==> src/rtl/cnt_arb_pkg.sv <==
`default_nettype none
// ============================================================================
// Module      : cnt_arb_pkg
// Description : Shared types and constants for the arbitrated up/down counter.
// Revision    : 1.0 - initial release
// ============================================================================
package cnt_arb_pkg;

    typedef enum logic [0:0] {
        IDLE  = 1'b0,
        ISSUE = 1'b1
    } state_t;

    localparam logic OP_INC = 1'b1;
    localparam logic OP_DEC = 1'b0;

    localparam int DEF_N_REQ = 4;
    localparam int DEF_CNT_W = 8;

endpackage : cnt_arb_pkg
`default_nettype wire

==> src/rtl/cnt_rr_arb_ctrl_if.sv <==
`default_nettype none
// ============================================================================
// Module      : cnt_rr_arb_ctrl_if
// Description : Requester-side bundle of the shared counter arbiter.
// Revision    : 1.0 - initial release
// ============================================================================
interface cnt_rr_arb_ctrl_if
    import cnt_arb_pkg::*;
#(
    parameter int N_REQ = DEF_N_REQ,
    parameter int CNT_W = DEF_CNT_W
);
    logic [N_REQ-1:0] req;
    logic [N_REQ-1:0] op;
    logic             clr;
    logic [N_REQ-1:0] gnt;
    logic [N_REQ-1:0] rej;
    logic             busy;
    logic [CNT_W-1:0] cnt;

    modport master (
        output req, op, clr,
        input  gnt, rej, busy, cnt
    );

    modport slave (
        input  req, op, clr,
        output gnt, rej, busy, cnt
    );

endinterface : cnt_rr_arb_ctrl_if
`default_nettype wire

==> src/rtl/cnt_ud_core.sv <==
`default_nettype none
// ============================================================================
// Module      : cnt_ud_core
// Description : Plain up/down counter register; clear wins over inc/dec.
// Revision    : 1.0 - initial release
// ============================================================================
module cnt_ud_core #(
    parameter int CNT_W = 8
) (
    input  wire logic             clk,
    input  wire logic             rst_n,
    input  wire logic             inc,
    input  wire logic             dec,
    input  wire logic             clr,
    output logic      [CNT_W-1:0] cnt
);

    logic [CNT_W-1:0] r_cnt;

    // No bound checks here: the controller never pulses past a bound.
    always_ff @(posedge clk or negedge rst_n) begin
        if (!rst_n) begin
            r_cnt <= '0;
        end else if (clr) begin
            r_cnt <= '0;
        end else if (inc) begin
            r_cnt <= r_cnt + CNT_W'(1);
        end else if (dec) begin
            r_cnt <= r_cnt - CNT_W'(1);
        end
    end

    assign cnt = r_cnt;

endmodule : cnt_ud_core
`default_nettype wire

==> src/rtl/cnt_rr_arb_ctrl.sv <==
`default_nettype none
// ============================================================================
// Module      : cnt_rr_arb_ctrl
// Description : Round-robin arbiter sequencing inc/dec requests into a shared
//               saturating-by-refusal counter.
// Revision    : 1.0 - initial release
// ============================================================================
module cnt_rr_arb_ctrl
    import cnt_arb_pkg::*;
#(
    parameter int N_REQ   = DEF_N_REQ,
    parameter int CNT_W   = DEF_CNT_W,
    parameter int MAX_VAL = 2**CNT_W - 1
) (
    input  wire logic         clk,
    input  wire logic         rst_n,
    cnt_rr_arb_ctrl_if.slave  bus
);

    localparam int               PTR_W     = $clog2(N_REQ);
    localparam logic [PTR_W-1:0] c_last    = PTR_W'(N_REQ - 1);
    localparam logic [CNT_W-1:0] c_max_val = CNT_W'(MAX_VAL);

    state_t           r_state;
    logic [PTR_W-1:0] r_ptr;
    logic [PTR_W-1:0] r_win;
    logic             r_op;

    logic             w_any;
    logic [PTR_W-1:0] w_win;
    logic [N_REQ-1:0] w_gnt;
    logic [N_REQ-1:0] w_rej;
    logic             w_inc;
    logic             w_dec;
    logic [CNT_W-1:0] w_cnt;

    // First set request at or above r_ptr, wrapping modulo N_REQ.
    always_comb begin : p_pick
        int idx;
        w_any = 1'b0;
        w_win = '0;
        idx   = 0;
        for (int k = 0; k < N_REQ; k++) begin
            idx = int'(r_ptr) + k;
            if (idx >= N_REQ) begin
                idx = idx - N_REQ;
            end
            if (!w_any && bus.req[PTR_W'(idx)]) begin
                w_any = 1'b1;
                w_win = PTR_W'(idx);
            end
        end
    end

    always_ff @(posedge clk or negedge rst_n) begin
        if (!rst_n) begin
            r_state <= IDLE;
            r_ptr   <= '0;
            r_win   <= '0;
            r_op    <= OP_DEC;
        end else begin
            case (r_state)
                IDLE: begin
                    if (w_any) begin
                        r_win   <= w_win;
                        r_op    <= bus.op[w_win];
                        r_state <= ISSUE;
                    end
                end
                ISSUE: begin
                    r_ptr   <= (r_win == c_last) ? '0 : r_win + PTR_W'(1);
                    r_state <= IDLE;
                end
                default: r_state <= IDLE;
            endcase
        end
    end

    // Outcome decode must see clr in the ISSUE cycle itself, so it stays
    // combinational off the registered state and latched op.
    always_comb begin
        w_gnt = '0;
        w_rej = '0;
        w_inc = 1'b0;
        w_dec = 1'b0;
        if (r_state == ISSUE) begin
            if (bus.clr) begin
                w_rej[r_win] = 1'b1;
            end else if ((r_op == OP_INC) && (w_cnt == c_max_val)) begin
                w_rej[r_win] = 1'b1;
            end else if ((r_op == OP_DEC) && (w_cnt == '0)) begin
                w_rej[r_win] = 1'b1;
            end else begin
                w_gnt[r_win] = 1'b1;
                w_inc        = (r_op == OP_INC);
                w_dec        = (r_op == OP_DEC);
            end
        end
    end

    cnt_ud_core #(
        .CNT_W (CNT_W)
    ) u_core (
        .clk   (clk),
        .rst_n (rst_n),
        .inc   (w_inc),
        .dec   (w_dec),
        .clr   (bus.clr),
        .cnt   (w_cnt)
    );

    assign bus.gnt  = w_gnt;
    assign bus.rej  = w_rej;
    assign bus.busy = (r_state == ISSUE);
    assign bus.cnt  = w_cnt;

    a_gnt_onehot: assert property (@(posedge clk) disable iff (!rst_n) $onehot0(w_gnt));
    a_rej_onehot: assert property (@(posedge clk) disable iff (!rst_n) $onehot0(w_rej));
    a_gnt_rej_mx: assert property (@(posedge clk) disable iff (!rst_n) !(|w_gnt && |w_rej));
    a_inc_step:   assert property (@(posedge clk) disable iff (!rst_n)
                      (|w_gnt && r_op == OP_INC) |=> (w_cnt == $past(w_cnt) + CNT_W'(1)));
    a_dec_step:   assert property (@(posedge clk) disable iff (!rst_n)
                      (|w_gnt && r_op == OP_DEC) |=> (w_cnt == $past(w_cnt) - CNT_W'(1)));
    a_cnt_known:  assert property (@(posedge clk) disable iff (!rst_n) !$isunknown(w_cnt));
    a_busy_pulse: assert property (@(posedge clk) disable iff (!rst_n) bus.busy |=> !bus.busy);

endmodule : cnt_rr_arb_ctrl
`default_nettype wire

==> src/flat_wrapper.sv <==
// flat-port wrapper written by rule: the top's interface ports become plain ports
module cnt_rr_arb_ctrl_flat import cnt_arb_pkg::*;
#(
    parameter int N_REQ   = DEF_N_REQ,
    parameter int CNT_W   = DEF_CNT_W,
    parameter int MAX_VAL = 2**CNT_W - 1
)
  (clk, rst_n, bus_req, bus_op, bus_clr, bus_gnt, bus_rej, bus_busy, bus_cnt);
  cnt_rr_arb_ctrl_if #(.N_REQ(N_REQ), .CNT_W(CNT_W)) bus_i ();
  input  wire logic clk;
  input  wire logic rst_n;
  input wire logic [$bits(bus_i.req)-1:0] bus_req;
  input wire logic [$bits(bus_i.op)-1:0] bus_op;
  input wire logic [$bits(bus_i.clr)-1:0] bus_clr;
  output wire logic [$bits(bus_i.gnt)-1:0] bus_gnt;
  output wire logic [$bits(bus_i.rej)-1:0] bus_rej;
  output wire logic [$bits(bus_i.busy)-1:0] bus_busy;
  output wire logic [$bits(bus_i.cnt)-1:0] bus_cnt;
  assign bus_i.req = bus_req;
  assign bus_i.op = bus_op;
  assign bus_i.clr = bus_clr;
  assign bus_gnt = bus_i.gnt;
  assign bus_rej = bus_i.rej;
  assign bus_busy = bus_i.busy;
  assign bus_cnt = bus_i.cnt;
  cnt_rr_arb_ctrl #(.N_REQ(N_REQ), .CNT_W(CNT_W), .MAX_VAL(MAX_VAL)) u_core (.clk(clk), .rst_n(rst_n), .bus(bus_i));
endmodule
==> config.mk <==
export PLATFORM = asap7
export DESIGN_NAME = cnt_rr_arb_ctrl_flat
export DESIGN_NICKNAME = d
export VERILOG_FILES = /design/src/rtl/cnt_arb_pkg.sv /design/src/rtl/cnt_rr_arb_ctrl_if.sv /design/src/rtl/cnt_ud_core.sv /design/src/rtl/cnt_rr_arb_ctrl.sv /design/src/flat_wrapper.sv
export SDC_FILE = /design/constraint.sdc
export NUM_CORES = 1
export LEC_CHECK = 0
export BUFFER_PORTS_ARGS = -buffer_cell BUFx2_ASAP7_75t_R
export CAP_MARGIN = 10
export CORE_UTILIZATION = 55
export CORNER = BC
export DETAILED_ROUTE_END_ITERATION = 10
export MAX_ROUTING_LAYER = M5
export PLACE_DENSITY = 0.78
export SKIP_CTS_REPAIR_TIMING = 1
export SLEW_MARGIN = 5
export SYNTH_ARGS = -nofsm -noshare
export SYNTH_HDL_FRONTEND = slang
export SYNTH_SLANG_ARGS = --single-unit
==> constraint.sdc <==
# times in ps, capacitances in fF
create_clock -name clk -period 732 [get_ports clk]
set_input_delay 109.8 -clock clk [delete_from_list [all_inputs] [get_ports clk]]
set_output_delay 109.8 -clock clk [all_outputs]
set_load 1 [all_outputs]
Word-level counts from Yosys, hierarchy flattened
Cells that the tools add are included.

word-level totals
  bits in registers = 14
  latch bits = 0
  RAM bits = 0
  memory bits (read-only) = 0
  input port bits = 11
  output and inout bits = 17
  memories kept = 0

cells by class
  add/subtract/negate cells = 10
  multiply operators = 0
  divide/modulo/power cells = 0
  order comparisons = 11
  equality and inequality tests = 2
  shift-type cells = 0
  muxes and demuxes = 50
  bitwise logic cells = 2
  reductions and logical operators = 12

operator list
  cell                                                                                 number
  4-bit two-way mux                                                                    8
  8-bit two-way mux                                                                    3
  1-bit two-way mux                                                                    23
  2-bit two-way mux                                                                    9
  2-bit by 4-bit < comparator with 1-bit output, second input constant                 4
  1-bit binary-select mux with 2-bit select                                            5
  3-bit greater-or-equal comparator, second input constant                             3
  8-bit by 1-bit adder with 8-bit output, second input constant                        1
  8-bit == test, second input constant                                                 1
  8-bit zero test                                                                      1
  2-bit by 1-bit subtractor with 2-bit output, second input constant                   4
  8-bit by 1-bit subtractor with 8-bit output, second input constant                   1
  2-bit by 2-bit adder with 3-bit output, second input constant                        2
  1-bit logical AND                                                                    6
  2-bit by 3-bit < comparator with 1-bit output, second input constant                 2
  2-bit by 1-bit adder with 3-bit output, second input constant                        1
  2-bit by 3-bit greater-or-equal comparator with 1-bit output, second input constant  1
  1-bit zero test                                                                      3
  3-bit nonzero test                                                                   1
  2-bit by 1-bit adder with 2-bit output, second input constant                        1
  1-bit demux with 2-bit select                                                        1
  2-bit == test, second input constant                                                 1
  2-bit by 1-bit greater-or-equal comparator with 1-bit output, second input constant  1
  1-bit NOT                                                                            2
  other kinds (2)                                                                      2

Logic depth before layout (Yosys ltp)
Gate-level depths: netlist of the first run.

  word-level depth = 17
  mapped depth = 10
  depth with buffers taken out = 8

By module
Synthesis of the first run repeated with hierarchy kept, for this count alone.

second synthesis, totals
  cells, all modules = 135
  area, all modules = 17.263 µm²

by module, submodules not included
  module           times used  cells each  area an instance (µm²)
  cnt_rr_arb_ctrl  1           73          8.704
  cnt_ud_core      1           62          8.558

Worst setup path after synthesis of the first run
No wires, ideal clock.

  path type = input to register
  from = input bus_clr
  to = register u_core.u_core.r_cnt[4] (netlist: u_core.u_core.cnt[4])
  data arrival time = 298.8 ps
  data required time = 717.3 ps
  path slack = 418.5 ps
  stages = 10
  buffers on the path = 2
  path through = BUFx3 > NOR3x1 > OA31x2 > BUFx6f > FAx1 > INVx1 > AND4x1 > AO21x1 > AND4x1 > AO21x2

between the ends
  cells in the longest elaborated chain, start to end = 4
  elaborated cells on any way between the ends = 7
  classes of those cells = mux (6); reduce/logical (1)

RTL lines
  item                  RTL line               text
  from (decl)           flat_wrapper.sv:14     input wire logic [$bits(bus_i.clr)-1:0] bus_clr;
  1-bit two-way mux     cnt_rr_arb_ctrl.sv:87  if (bus.clr) begin
  1-bit two-way mux     cnt_rr_arb_ctrl.sv:86  if (r_state == ISSUE) begin
  8-bit two-way mux     cnt_ud_core.sv:26      end else if (inc) begin
  8-bit two-way mux     cnt_ud_core.sv:24      end else if (clr) begin
  to (signal assigned)  cnt_ud_core.sv:27      r_cnt <= r_cnt + CNT_W'(1);
  to (signal assigned)  cnt_ud_core.sv:29      r_cnt <= r_cnt - CNT_W'(1);
  to (decl)             cnt_ud_core.sv:18      logic [CNT_W-1:0] r_cnt;

Parallel ways exist; a longest one is shown, timed or not.
A chain may end at the register's enable or synchronous reset.

Final worst setup path of the first run
  from = register u_core.u_core.r_cnt[3] (netlist: u_core.u_core.cnt[3])
  to = output bus_rej[0]

between the ends
  cells in the longest elaborated chain, start to end = 6
  elaborated cells on any way between the ends = 8
  classes of those cells = eq/ne (1); mux (4); reduce/logical (3)

RTL lines
  item                 RTL line               text
  8-bit zero test      cnt_rr_arb_ctrl.sv:91  end else if ((r_op == OP_DEC) && (w_cnt == '0)) begin
  1-bit logical AND    cnt_rr_arb_ctrl.sv:91
  4-bit two-way mux    cnt_rr_arb_ctrl.sv:91
  4-bit two-way mux *  cnt_rr_arb_ctrl.sv:89  end else if ((r_op == OP_INC) && (w_cnt == c_max_val)) begin
  4-bit two-way mux *  cnt_rr_arb_ctrl.sv:87
  4-bit two-way mux *  cnt_rr_arb_ctrl.sv:86
  to (decl)            flat_wrapper.sv:16     output wire logic [$bits(bus_i.rej)-1:0] bus_rej;

Mark *: on every way between the ends. The rest lies on a longest branch, timed or not.

==> flow_metrics.env, run 1 <==
export IMPL_hold_slack_ps=44.1
export IMPL_finalClockSkew_ps=2.12
export IMPL_drt_m2_wl_um=132
export IMPL_drv_cap=0
export IMPL_layout_drive_gt1_share_pct=31.8
export IMPL_nFillCells=198
export IMPL_cpMostUsedCell="AND4x1"
export IMPL_finalCriticalPeriod_ps=344
export IMPL_seq_area_frac_synth_pct=28.6
export IMPL_grt_pass1_vias=1363
export IMPL_synth_cell_types=36
export IMPL_tightest_slew_ps=90.7
export IMPL_synthToLayoutAreaGrowth_pct=18.8
export IMPL_track_usage_pct=9.95
export IMPL_place_inst=217
export IMPL_cts_buffers=3
export IMPL_worstPathCellList="AND4x1, AND4x2, OR3x1, AND4x1, BUFx2"
export IMPL_status="finished, final reports clean"
export IMPL_cts_htree_levels=1
export IMPL_arrival_ps=234
export IMPL_synth_warnings=1
export IMPL_start_util_pct=56.7
export IMPL_ant_nets=0
export IMPL_dieWidth_um=7.81
export IMPL_grt_overflow=0
export IMPL_cp_max_fo=10
export IMPL_finalSetupTns_ps=0
export IMPL_critPathMaxStageDelay_ps=68
export IMPL_p_per_area_nw_per_um2=11500
export IMPL_vias_per_cell=6.68
export IMPL_io_buffers=27
export IMPL_synth_area_um2=18.6
export IMPL_fmax_ghz=2.91
export IMPL_path_class="flop to output pin"
export IMPL_grt_setup_unrepaired="false"
export IMPL_first_iter_violations=17
export IMPL_vias=1476
export IMPL_crit_start="u_core.u_core.cnt[3]"
export IMPL_rows=21
export IMPL_drc=0
export IMPL_nNetsFinal=192
export IMPL_syn_avg_cell_area_um2=0.132
export IMPL_fin_cells=221
export IMPL_dp_hpwl_um=300
export IMPL_clkLatencyLatePin_ps=32
export IMPL_critPathBufInv=1
export IMPL_synth_seq_cells=14
export IMPL_cts_sinks=14
export IMPL_startpoint_type="flop"
export IMPL_setup_violations=0
export IMPL_grt_pass1_wl_um=593
export IMPL_cp_top_family="simple AND/OR/NAND/NOR gates"
export IMPL_dieArea_um2=61.0
export IMPL_finalHoldViolCount=0
export IMPL_slowest_stage="DFFASRHQNx1"
export IMPL_holdCritStartpoint="u_core.u_core.cnt[7]"
export IMPL_grt_max_degree=15
export IMPL_relSlewSlack_pct=71.6
export IMPL_wl_m3_um=182
export IMPL_pin_count=28
export IMPL_drt_total_wl_um=370
export IMPL_gp_congestion=0.550
export IMPL_period_share_pct=46.9
export IMPL_slew_viol_final=0
export IMPL_worst_path_stages=5
export IMPL_synth_cells=141
export IMPL_drtPass1Iterations=4
export IMPL_power_mw=0.255
export IMPL_cts_tree="done"
export IMPL_ir_drop_v=0.00494
export IMPL_leakagePower_nw=10.9
export IMPL_avgRoutedWirePerCell_um=1.67
export IMPL_endpoint_kind="output pin"
export IMPL_required_ps=622
export IMPL_core_area_um2=32.8
export IMPL_clockBufferDepth=2
export IMPL_rr_worst_depth=8
export IMPL_hp_class="flop to flop"
export IMPL_r2r_start="u_core.bus.busy"
export IMPL_dr_wl_m4_um=34
export IMPL_clk_pin_slew_worst_paths_ps=20
export IMPL_hold_path_depth=1
export IMPL_die_h_um=7.81
export IMPL_antennaDiodeCount=0
export IMPL_clock_tree_root_cell="BUFx2"
synth_stat cells:
cell type,number,share of area (%)
OAI21x1,2,1.3
DFFASRHQNx1,14,29
OA21x2,5,2.7
NOR3x2,2,3.1
BUFx3,1,0.47
AO21x1,7,3.3
FAx1,1,1.1
NOR3x1,6,5.2
INVx1,17,4.0
BUFx6f,3,2.4
AND3x1,11,5.2
AOI21x1,4,2.5
AO21x2,1,0.55
AO31x2,1,1.3
AO211x2,2,2.5
OR4x1,1,0.55
BUFx2,2,0.78
TIEHIx1,1,0.24
AND4x2,1,0.63
XOR2x2,1,0.86
NAND2x1,4,1.9
AOI22x1,2,1.6
OA31x2,1,1.2
AND3x2,1,0.55
OR3x2,2,1.1
OR2x2,2,0.94
OA211x2,4,2.5
OR5x1,2,1.3
XNOR2x1,2,1.9
OR3x1,13,6.1
AND4x1,8,4.4
AO221x1,1,0.78
AND5x1,3,1.9
NOR2x1,9,4.2
AOI221x1,1,1.1
AND2x2,3,1.4
kinds of logic after synthesis:
kind of cell	synth area share, %
flops	28.6
other cells	0.235
compound gates	21.3
fa+ha+maj	1.10
buf+inv	7.61
xor+xnor	2.75
simple gates	38.5
power breakdown:
part           internal [mW]  total, mW  switching (mW)
clock network         0.0117     0.0216         0.00994
logic                 0.0794      0.158          0.0784
registers             0.0461     0.0752          0.0291
registers in the layout, summed over array words and instances, names as in the netlist:
signal,cells
u_core.r_op,1
u_core.bus.busy,1
u_core.r_win,2
u_core.r_ptr,2
u_core.u_core.cnt,8
cell type report:
cell class	instances	area (um^2)	share of cell area, %
Multi-Input combinational cell	103	11.8	53.5
Sequential cell	14	5.31	24.1
Timing Repair Buffer	27	1.97	8.92
Tap cell	42	1.22	5.55
Inverter	17	0.744	3.37
Tie cell	14	0.612	2.78
Clock buffer	4	0.394	1.78
metal layers:
layer / track usage [%] / share of wire [%] / up-vias
M7: - / 0 / -
M6: - / 0 / 0
M5: 3.17 / 5.4 / 0
M4: 2.15 / 9.2 / 20
M3: 15.0 / 49 / 88
M2: 17.1 / 36 / 800
M1: - / - / 568
layout by cell type, fill, tap and decap left out, types with 2 or more instances in the layout:
cell type,instances
DFFASRHQNx1,14
INVx1,17
OR3x2,2
BUFx2,30
AOI21x1,4
AO211x2,2
AO21x1,7
NAND2x1,4
OR3x1,13
NOR3x1,6
NOR2x1,9
OAI21x1,2
TIEHIx1,14
AND4x1,8
OA21x2,5
AND2x2,3
NOR3x2,2
XNOR2x1,2
AND5x1,3
AOI22x1,2
AND3x1,11
OR5x1,2
OA211x2,4
OR2x2,2
final timing paths:
check	to	slack, ps
max	bus_rej[0]	388
min	u_core.u_core.cnt[7]	44
max reg2reg	u_core.u_core.cnt[4]	438
min reg2reg	u_core.u_core.cnt[7]	44
max in group asynchronous	u_core.r_win[0]	642
min in group asynchronous	u_core.u_core.cnt[5]	79
through the flow:
stage                     util (%)  area [um^2]  setup WS [ps]
after detailed placement      66.1         21.7            398
after CTS                     67.3         22.1            390
after global placement        66.1         21.7            403
after floorplan                  -         19.1            418
after global routing          67.3         22.1            383
final                         67.3         22.1            388
(Power assumes the default switching activity.)
==> run 2: changes to the inputs <==
- ABC_AREA: not set -> 1
- CORE_UTILIZATION: 55 -> 52
- PLACE_DENSITY: 0.78 -> 0.77
- clock period: 732 -> 280 ps (I/O delays scaled with it)
==> flow_metrics.env, run 2 <==
export IMPL_synth_top_area_cell="DFFASRHQNx1"
export IMPL_clkLatencyLatePin_ps=32
export IMPL_fmax_ghz=3.82
export IMPL_synth_warnings=1
export IMPL_final_common_cell="INVx1"
export IMPL_dp_slack_ps=30.1
export IMPL_slowest_stage="DFFASRHQNx1"
export IMPL_status="finished, final reports clean"
export IMPL_critPathMaxStageDelay_ps=56
export IMPL_p_per_area_nw_per_um2=37200
export IMPL_grt_overflow=0
export IMPL_core_area_um2=39.9
export IMPL_finalClockSkew_ps=2.95
export IMPL_drc=0
export IMPL_drtPass1Iterations=2
export IMPL_nNetsFinal=247
export IMPL_drv_cap=0
export IMPL_period_share_pct=93.6
export IMPL_netlist_area_leader_share_pct=24.3
export IMPL_endpoint_kind="output pin"
export IMPL_track_usage_pct=9.29
export IMPL_worstPathCellList="NOR2x1, NAND3x1, OAI21x1, AO21x1, INVx1, AND3x1, BUFx2"
export IMPL_cts_buffers=3
export IMPL_cts_tree="done"
export IMPL_grt_setup_unrepaired="false"
export IMPL_synthTopCellsByArea="DFFASRHQNx1 24%, OAI21x1 9.6%, NOR2x1 8.8%"
export IMPL_finalHoldViolCount=0
export IMPL_synth_cells=190
export IMPL_largest_reg_flops=8
export IMPL_finalSetupTns_ps=0
export IMPL_synth_cell_types=34
export IMPL_ant_nets=0
export IMPL_drt_total_wl_um=381
export IMPL_antennaDiodeCount=0
export IMPL_rows=23
export IMPL_clk_pin_slew_worst_paths_ps=20
export IMPL_cts_sinks=14
export IMPL_setup_violations=0
export IMPL_layout_drive_gt1_share_pct=28.2
export IMPL_ir_drop_v=0.00875
export IMPL_dieArea_um2=71.8
export IMPL_finalCriticalPeriod_ps=262
export IMPL_seq_area_frac_synth_pct=24.3
export IMPL_relSlewSlack_pct=75.7
export IMPL_tightest_slew_ps=77.9
export IMPL_avgRoutedWirePerCell_um=1.36
export IMPL_slew_viol_final=0
export IMPL_io_buffers=27
export IMPL_vias_per_cell=5.77
export IMPL_arrival_ps=220
export IMPL_synth_area_um2=21.8
export IMPL_synth_top_flop_cell="DFFASRHQNx1"
export IMPL_gp_congestion=0.542
export IMPL_syn_avg_cell_area_um2=0.115
export IMPL_grt_max_degree=15
export IMPL_cts_htree_levels=1
export IMPL_crit_start="u_core.u_core.cnt[4]"
export IMPL_vias=1616
export IMPL_netlist_top_cells_count="34 x INVx1, 22 x NOR2x1, 18 x NAND2x1, 18 x OAI21x1, 14 x DFFASRHQNx1"
export IMPL_die_h_um=8.48
export IMPL_ys_async_sr_fraction_pct=100
export IMPL_r2r_start="u_core.u_core.cnt[4]"
export IMPL_finalWorstSetupSlack_ps=17.9
export IMPL_leakagePower_nw=13.7
export IMPL_synthToLayoutAreaGrowth_pct=18.2
export IMPL_path_class="flop to output pin"
export IMPL_required_ps=238
export IMPL_startpoint_type="flop"
export IMPL_start_util_pct=54.7
export IMPL_clock_tree_root_cell="BUFx2"
export IMPL_hp_class="primary input to asynchronous set/reset pin"
export IMPL_cp_max_fo=5
export IMPL_hold_slack_ps=13.7
export IMPL_synth_most_common_cell="INVx1"
export IMPL_clockBufferDepth=2
export IMPL_synth_seq_cells=14
export IMPL_utilization_pct=64.6
export IMPL_final_cell_mix="34 x INVx1, 30 x BUFx2, 22 x NOR2x1"
export IMPL_grt_pass1_vias=1543
export IMPL_grt_pass1_wl_um=652
export IMPL_dieWidth_um=8.48
export IMPL_dp_hpwl_um=329
export IMPL_pin_count=28
export IMPL_first_iter_violations=11
==> run 2: path summary, 6_finish.rpt <==
check,endpoint,cells past startpoint,slack (ps)
setup / recovery,bus_gnt[0],7,18
hold / removal,u_core.r_win[0],1,14
setup reg to reg,u_core.u_core.cnt[6],11,25
hold reg to reg,u_core.u_core.cnt[4],1,48
max in group asynchronous,u_core.r_op,1,256
min in group clk,u_core.u_core.cnt[4],3,35
==> run 2: per-layer routing <==
metal | global-route usage (%) | vias to the layer above | routed length [um]
M6 | - | 0 | 0
M3 | 14.1 | 71 | 179
M7 | - | - | 0
M2 | 16.9 | 856 | 161
M1 | - | 673 | -
M5 | 2.31 | 0 | 15
M4 | 1.37 | 16 | 24
==> run 2: cell type report <==
| class | count | area, um^2 |
|---|---|---|
| clock buffer | 4 | 0.394 |
| fill | 243 | 14.1 |
| inverter | 35 | 1.55 |
| multi-input combinational | 133 | 14.0 |
| sequential | 14 | 5.31 |
| tap | 46 | 1.34 |
| tie | 14 | 0.612 |
| timing repair buffer | 34 | 2.58 |
==> run 2: where the power goes <==
part / internal [mW] / total, mW / switching, mW
combinational: 0.318 / 0.737 / 0.419
sequential: 0.120 / 0.168 / 0.0476
clock: 0.0304 / 0.0551 / 0.0247
total: 0.469 / 0.960 / 0.491
==> run 2: kinds of logic (layout without fill, tap and decap cells) <==
logic type | count (synthesis) | after routing | share of synthesized area [%]
buffers and inverters | 42 | 73 | 11.3
AND/OR/NAND/NOR | 77 | 77 | 34.1
flip-flops | 14 | 14 | 24.3
AO/OA/AOI/OAI | 49 | 49 | 24.6
adder cells (fa/ha/maj) | 1 | 1 | 0.936
other | 1 | 14 | 0.201
XOR/XNOR | 6 | 6 | 4.55
==> run 2: worst max-delay path, delay by kind of cell, from the launching register on <==
kind	cells	cell delay, ps
AOI/OAI and AO/OA	2	44
buffers and inverters	2	30
DFF	1	56
and+or+nand+nor	3	57
==> run 2: through the flow <==
stage / area [um^2] / power [mW] / cells
final: 25.8 / 0.960 / 280
after global routing: 25.8 / 0.998 / 280
after CTS: 25.8 / 0.963 / 280
after detailed placement: 25.4 / 0.908 / 276
after global placement: 25.4 / 0.903 / 276
after floorplan: 22.4 / 0.832 / 203
==> run 3: changes to the inputs <==
- CORE_UTILIZATION: 52 -> 35
- PLACE_DENSITY: 0.77 -> 0.55
==> flow_metrics.env, run 3 (synthesis results as in run 2) <==
export IMPL_status="finished, final reports clean"
export IMPL_pin_count=28
export IMPL_relSlewSlack_pct=75.2
export IMPL_nNetsFinal=247
export IMPL_tightest_slew_ps=79.5
export IMPL_endpoint_kind="output pin"
export IMPL_power_mw=0.944
export IMPL_synthToLayoutAreaGrowth_pct=18.7
export IMPL_fmax_ghz=3.77
export IMPL_path_class="flop to output pin"
export IMPL_drt_total_wl_um=411
export IMPL_drt_m2_wl_um=202
export IMPL_final_cell_mix="34 x INVx1, 30 x BUFx2, 22 x NOR2x1"
export IMPL_wl_m3_um=169
export IMPL_finalCriticalPeriod_ps=265
export IMPL_arrival_ps=223
export IMPL_leakagePower_nw=13.6
export IMPL_cts_tree="done"
export IMPL_p_per_area_nw_per_um2=36500
export IMPL_grt_max_degree=15
export IMPL_start_util_pct=36.8
export IMPL_dpl_instance_area_um2=25.7
export IMPL_setup_violations=0
export IMPL_startpoint_type="flop"
export IMPL_dieArea_um2=97.9
export IMPL_layout_drive_gt1_share_pct=27.9
export IMPL_die_h_um=9.89
export IMPL_grt_setup_unrepaired="false"
export IMPL_dr_wl_m4_um=27
export IMPL_clockBufferDepth=2
export IMPL_cts_sinks=14
export IMPL_final_cell_area_um2=25.9
export IMPL_hp_class="primary input to asynchronous set/reset pin"
export IMPL_period_share_pct=94.6
export IMPL_largest_reg_flops=8
export IMPL_clk_pin_slew_worst_paths_ps=19
export IMPL_first_iter_violations=15
export IMPL_grt_overflow=0
export IMPL_drc=0
export IMPL_vias_per_cell=5.71
export IMPL_cp_max_fo=5
export IMPL_finalHoldViolCount=0
export IMPL_clkLatencyLatePin_ps=31
export IMPL_clock_tree_root_cell="BUFx2"
export IMPL_required_ps=238
export IMPL_slew_viol_final=0
export IMPL_io_buffers=27
export IMPL_grt_pass1_wl_um=695
export IMPL_cts_buffers=3
export IMPL_final_common_cell="INVx1"
export IMPL_track_usage_pct=7.08
export IMPL_finalClockSkew_ps=2.23
export IMPL_finalSetupTns_ps=0
export IMPL_antennaDiodeCount=0
export IMPL_grt_pass1_vias=1535
export IMPL_rows=28
export IMPL_drv_cap=0
export IMPL_ant_nets=0
export IMPL_cts_htree_levels=1
export IMPL_drtPass1Iterations=4
export IMPL_core_area_um2=59.2
export IMPL_gp_congestion=0.572
export IMPL_dieWidth_um=9.89
export IMPL_vias=1649
export IMPL_hold_slack_ps=13.0
export IMPL_ir_drop_v=0.00434
export IMPL_dp_hpwl_um=345
export IMPL_avgRoutedWirePerCell_um=1.42
[run 3: final cells by class]
| type | instances | area [um^2] |
|---|---|---|
| Sequential cell | 14 | 5.31 |
| Clock buffer | 3 | 0.219 |
| Fill cell | 341 | 33.3 |
| Tap cell | 56 | 1.63 |
| Inverter | 35 | 1.55 |
| Multi-Input combinational cell | 133 | 14.0 |
| Tie cell | 14 | 0.612 |
| Timing Repair Buffer | 34 | 2.58 |
[run 3: worst paths after layout]
check	start	to	slack [ps]	cells after the start
worst max-delay path	u_core.u_core.cnt[4]	bus_gnt[3]	15	7
worst min-delay path	rst_n	u_core.u_core.cnt[5]	13	1
worst max register to register	u_core.u_core.cnt[4]	u_core.u_core.cnt[6]	28	11
worst min register to register	u_core.u_core.cnt[4]	u_core.u_core.cnt[4]	49	1
max in group asynchronous	rst_n	u_core.bus.busy	255	1
min in group clk	bus_clr	u_core.u_core.cnt[4]	35	3
[run 3: where the power goes]
| part | leakage [nW] | internal, mW | switching, mW |
|---|---|---|---|
| clock network | 0.130 | 0.0146 | 0.0245 |
| logic | 11.9 | 0.318 | 0.418 |
| registers | 1.56 | 0.120 | 0.0486 |
[run 3: metrics by stage]
stage	setup slack, ps	cells	utilization, %
final	15.0	289	43.7
after global routing	5.75	289	43.7
after CTS	13.5	289	43.7
after detailed placement	29.7	286	43.4
after global placement	36.7	286	43.4
after floorplan	36.3	203	-
[run 3: worst max-delay path, cell delays in order (launching register included)]
cell and delay, ps:
DFFASRHQNx1 56, NOR2x1 17, NAND3x1 20, OAI21x1 17
AO21x1 27, INVx1 17, AND3x1 20, BUFx2 14
[run 3: layer usage]
layer,GRT usage [%],part of all wire [%],vias up
M2,14.5,49,886
M1,-,-,671
M3,9.24,41,76
M6,-,0,0
M5,1.81,2.9,0
M4,1.16,6.6,16
M7,-,0,-
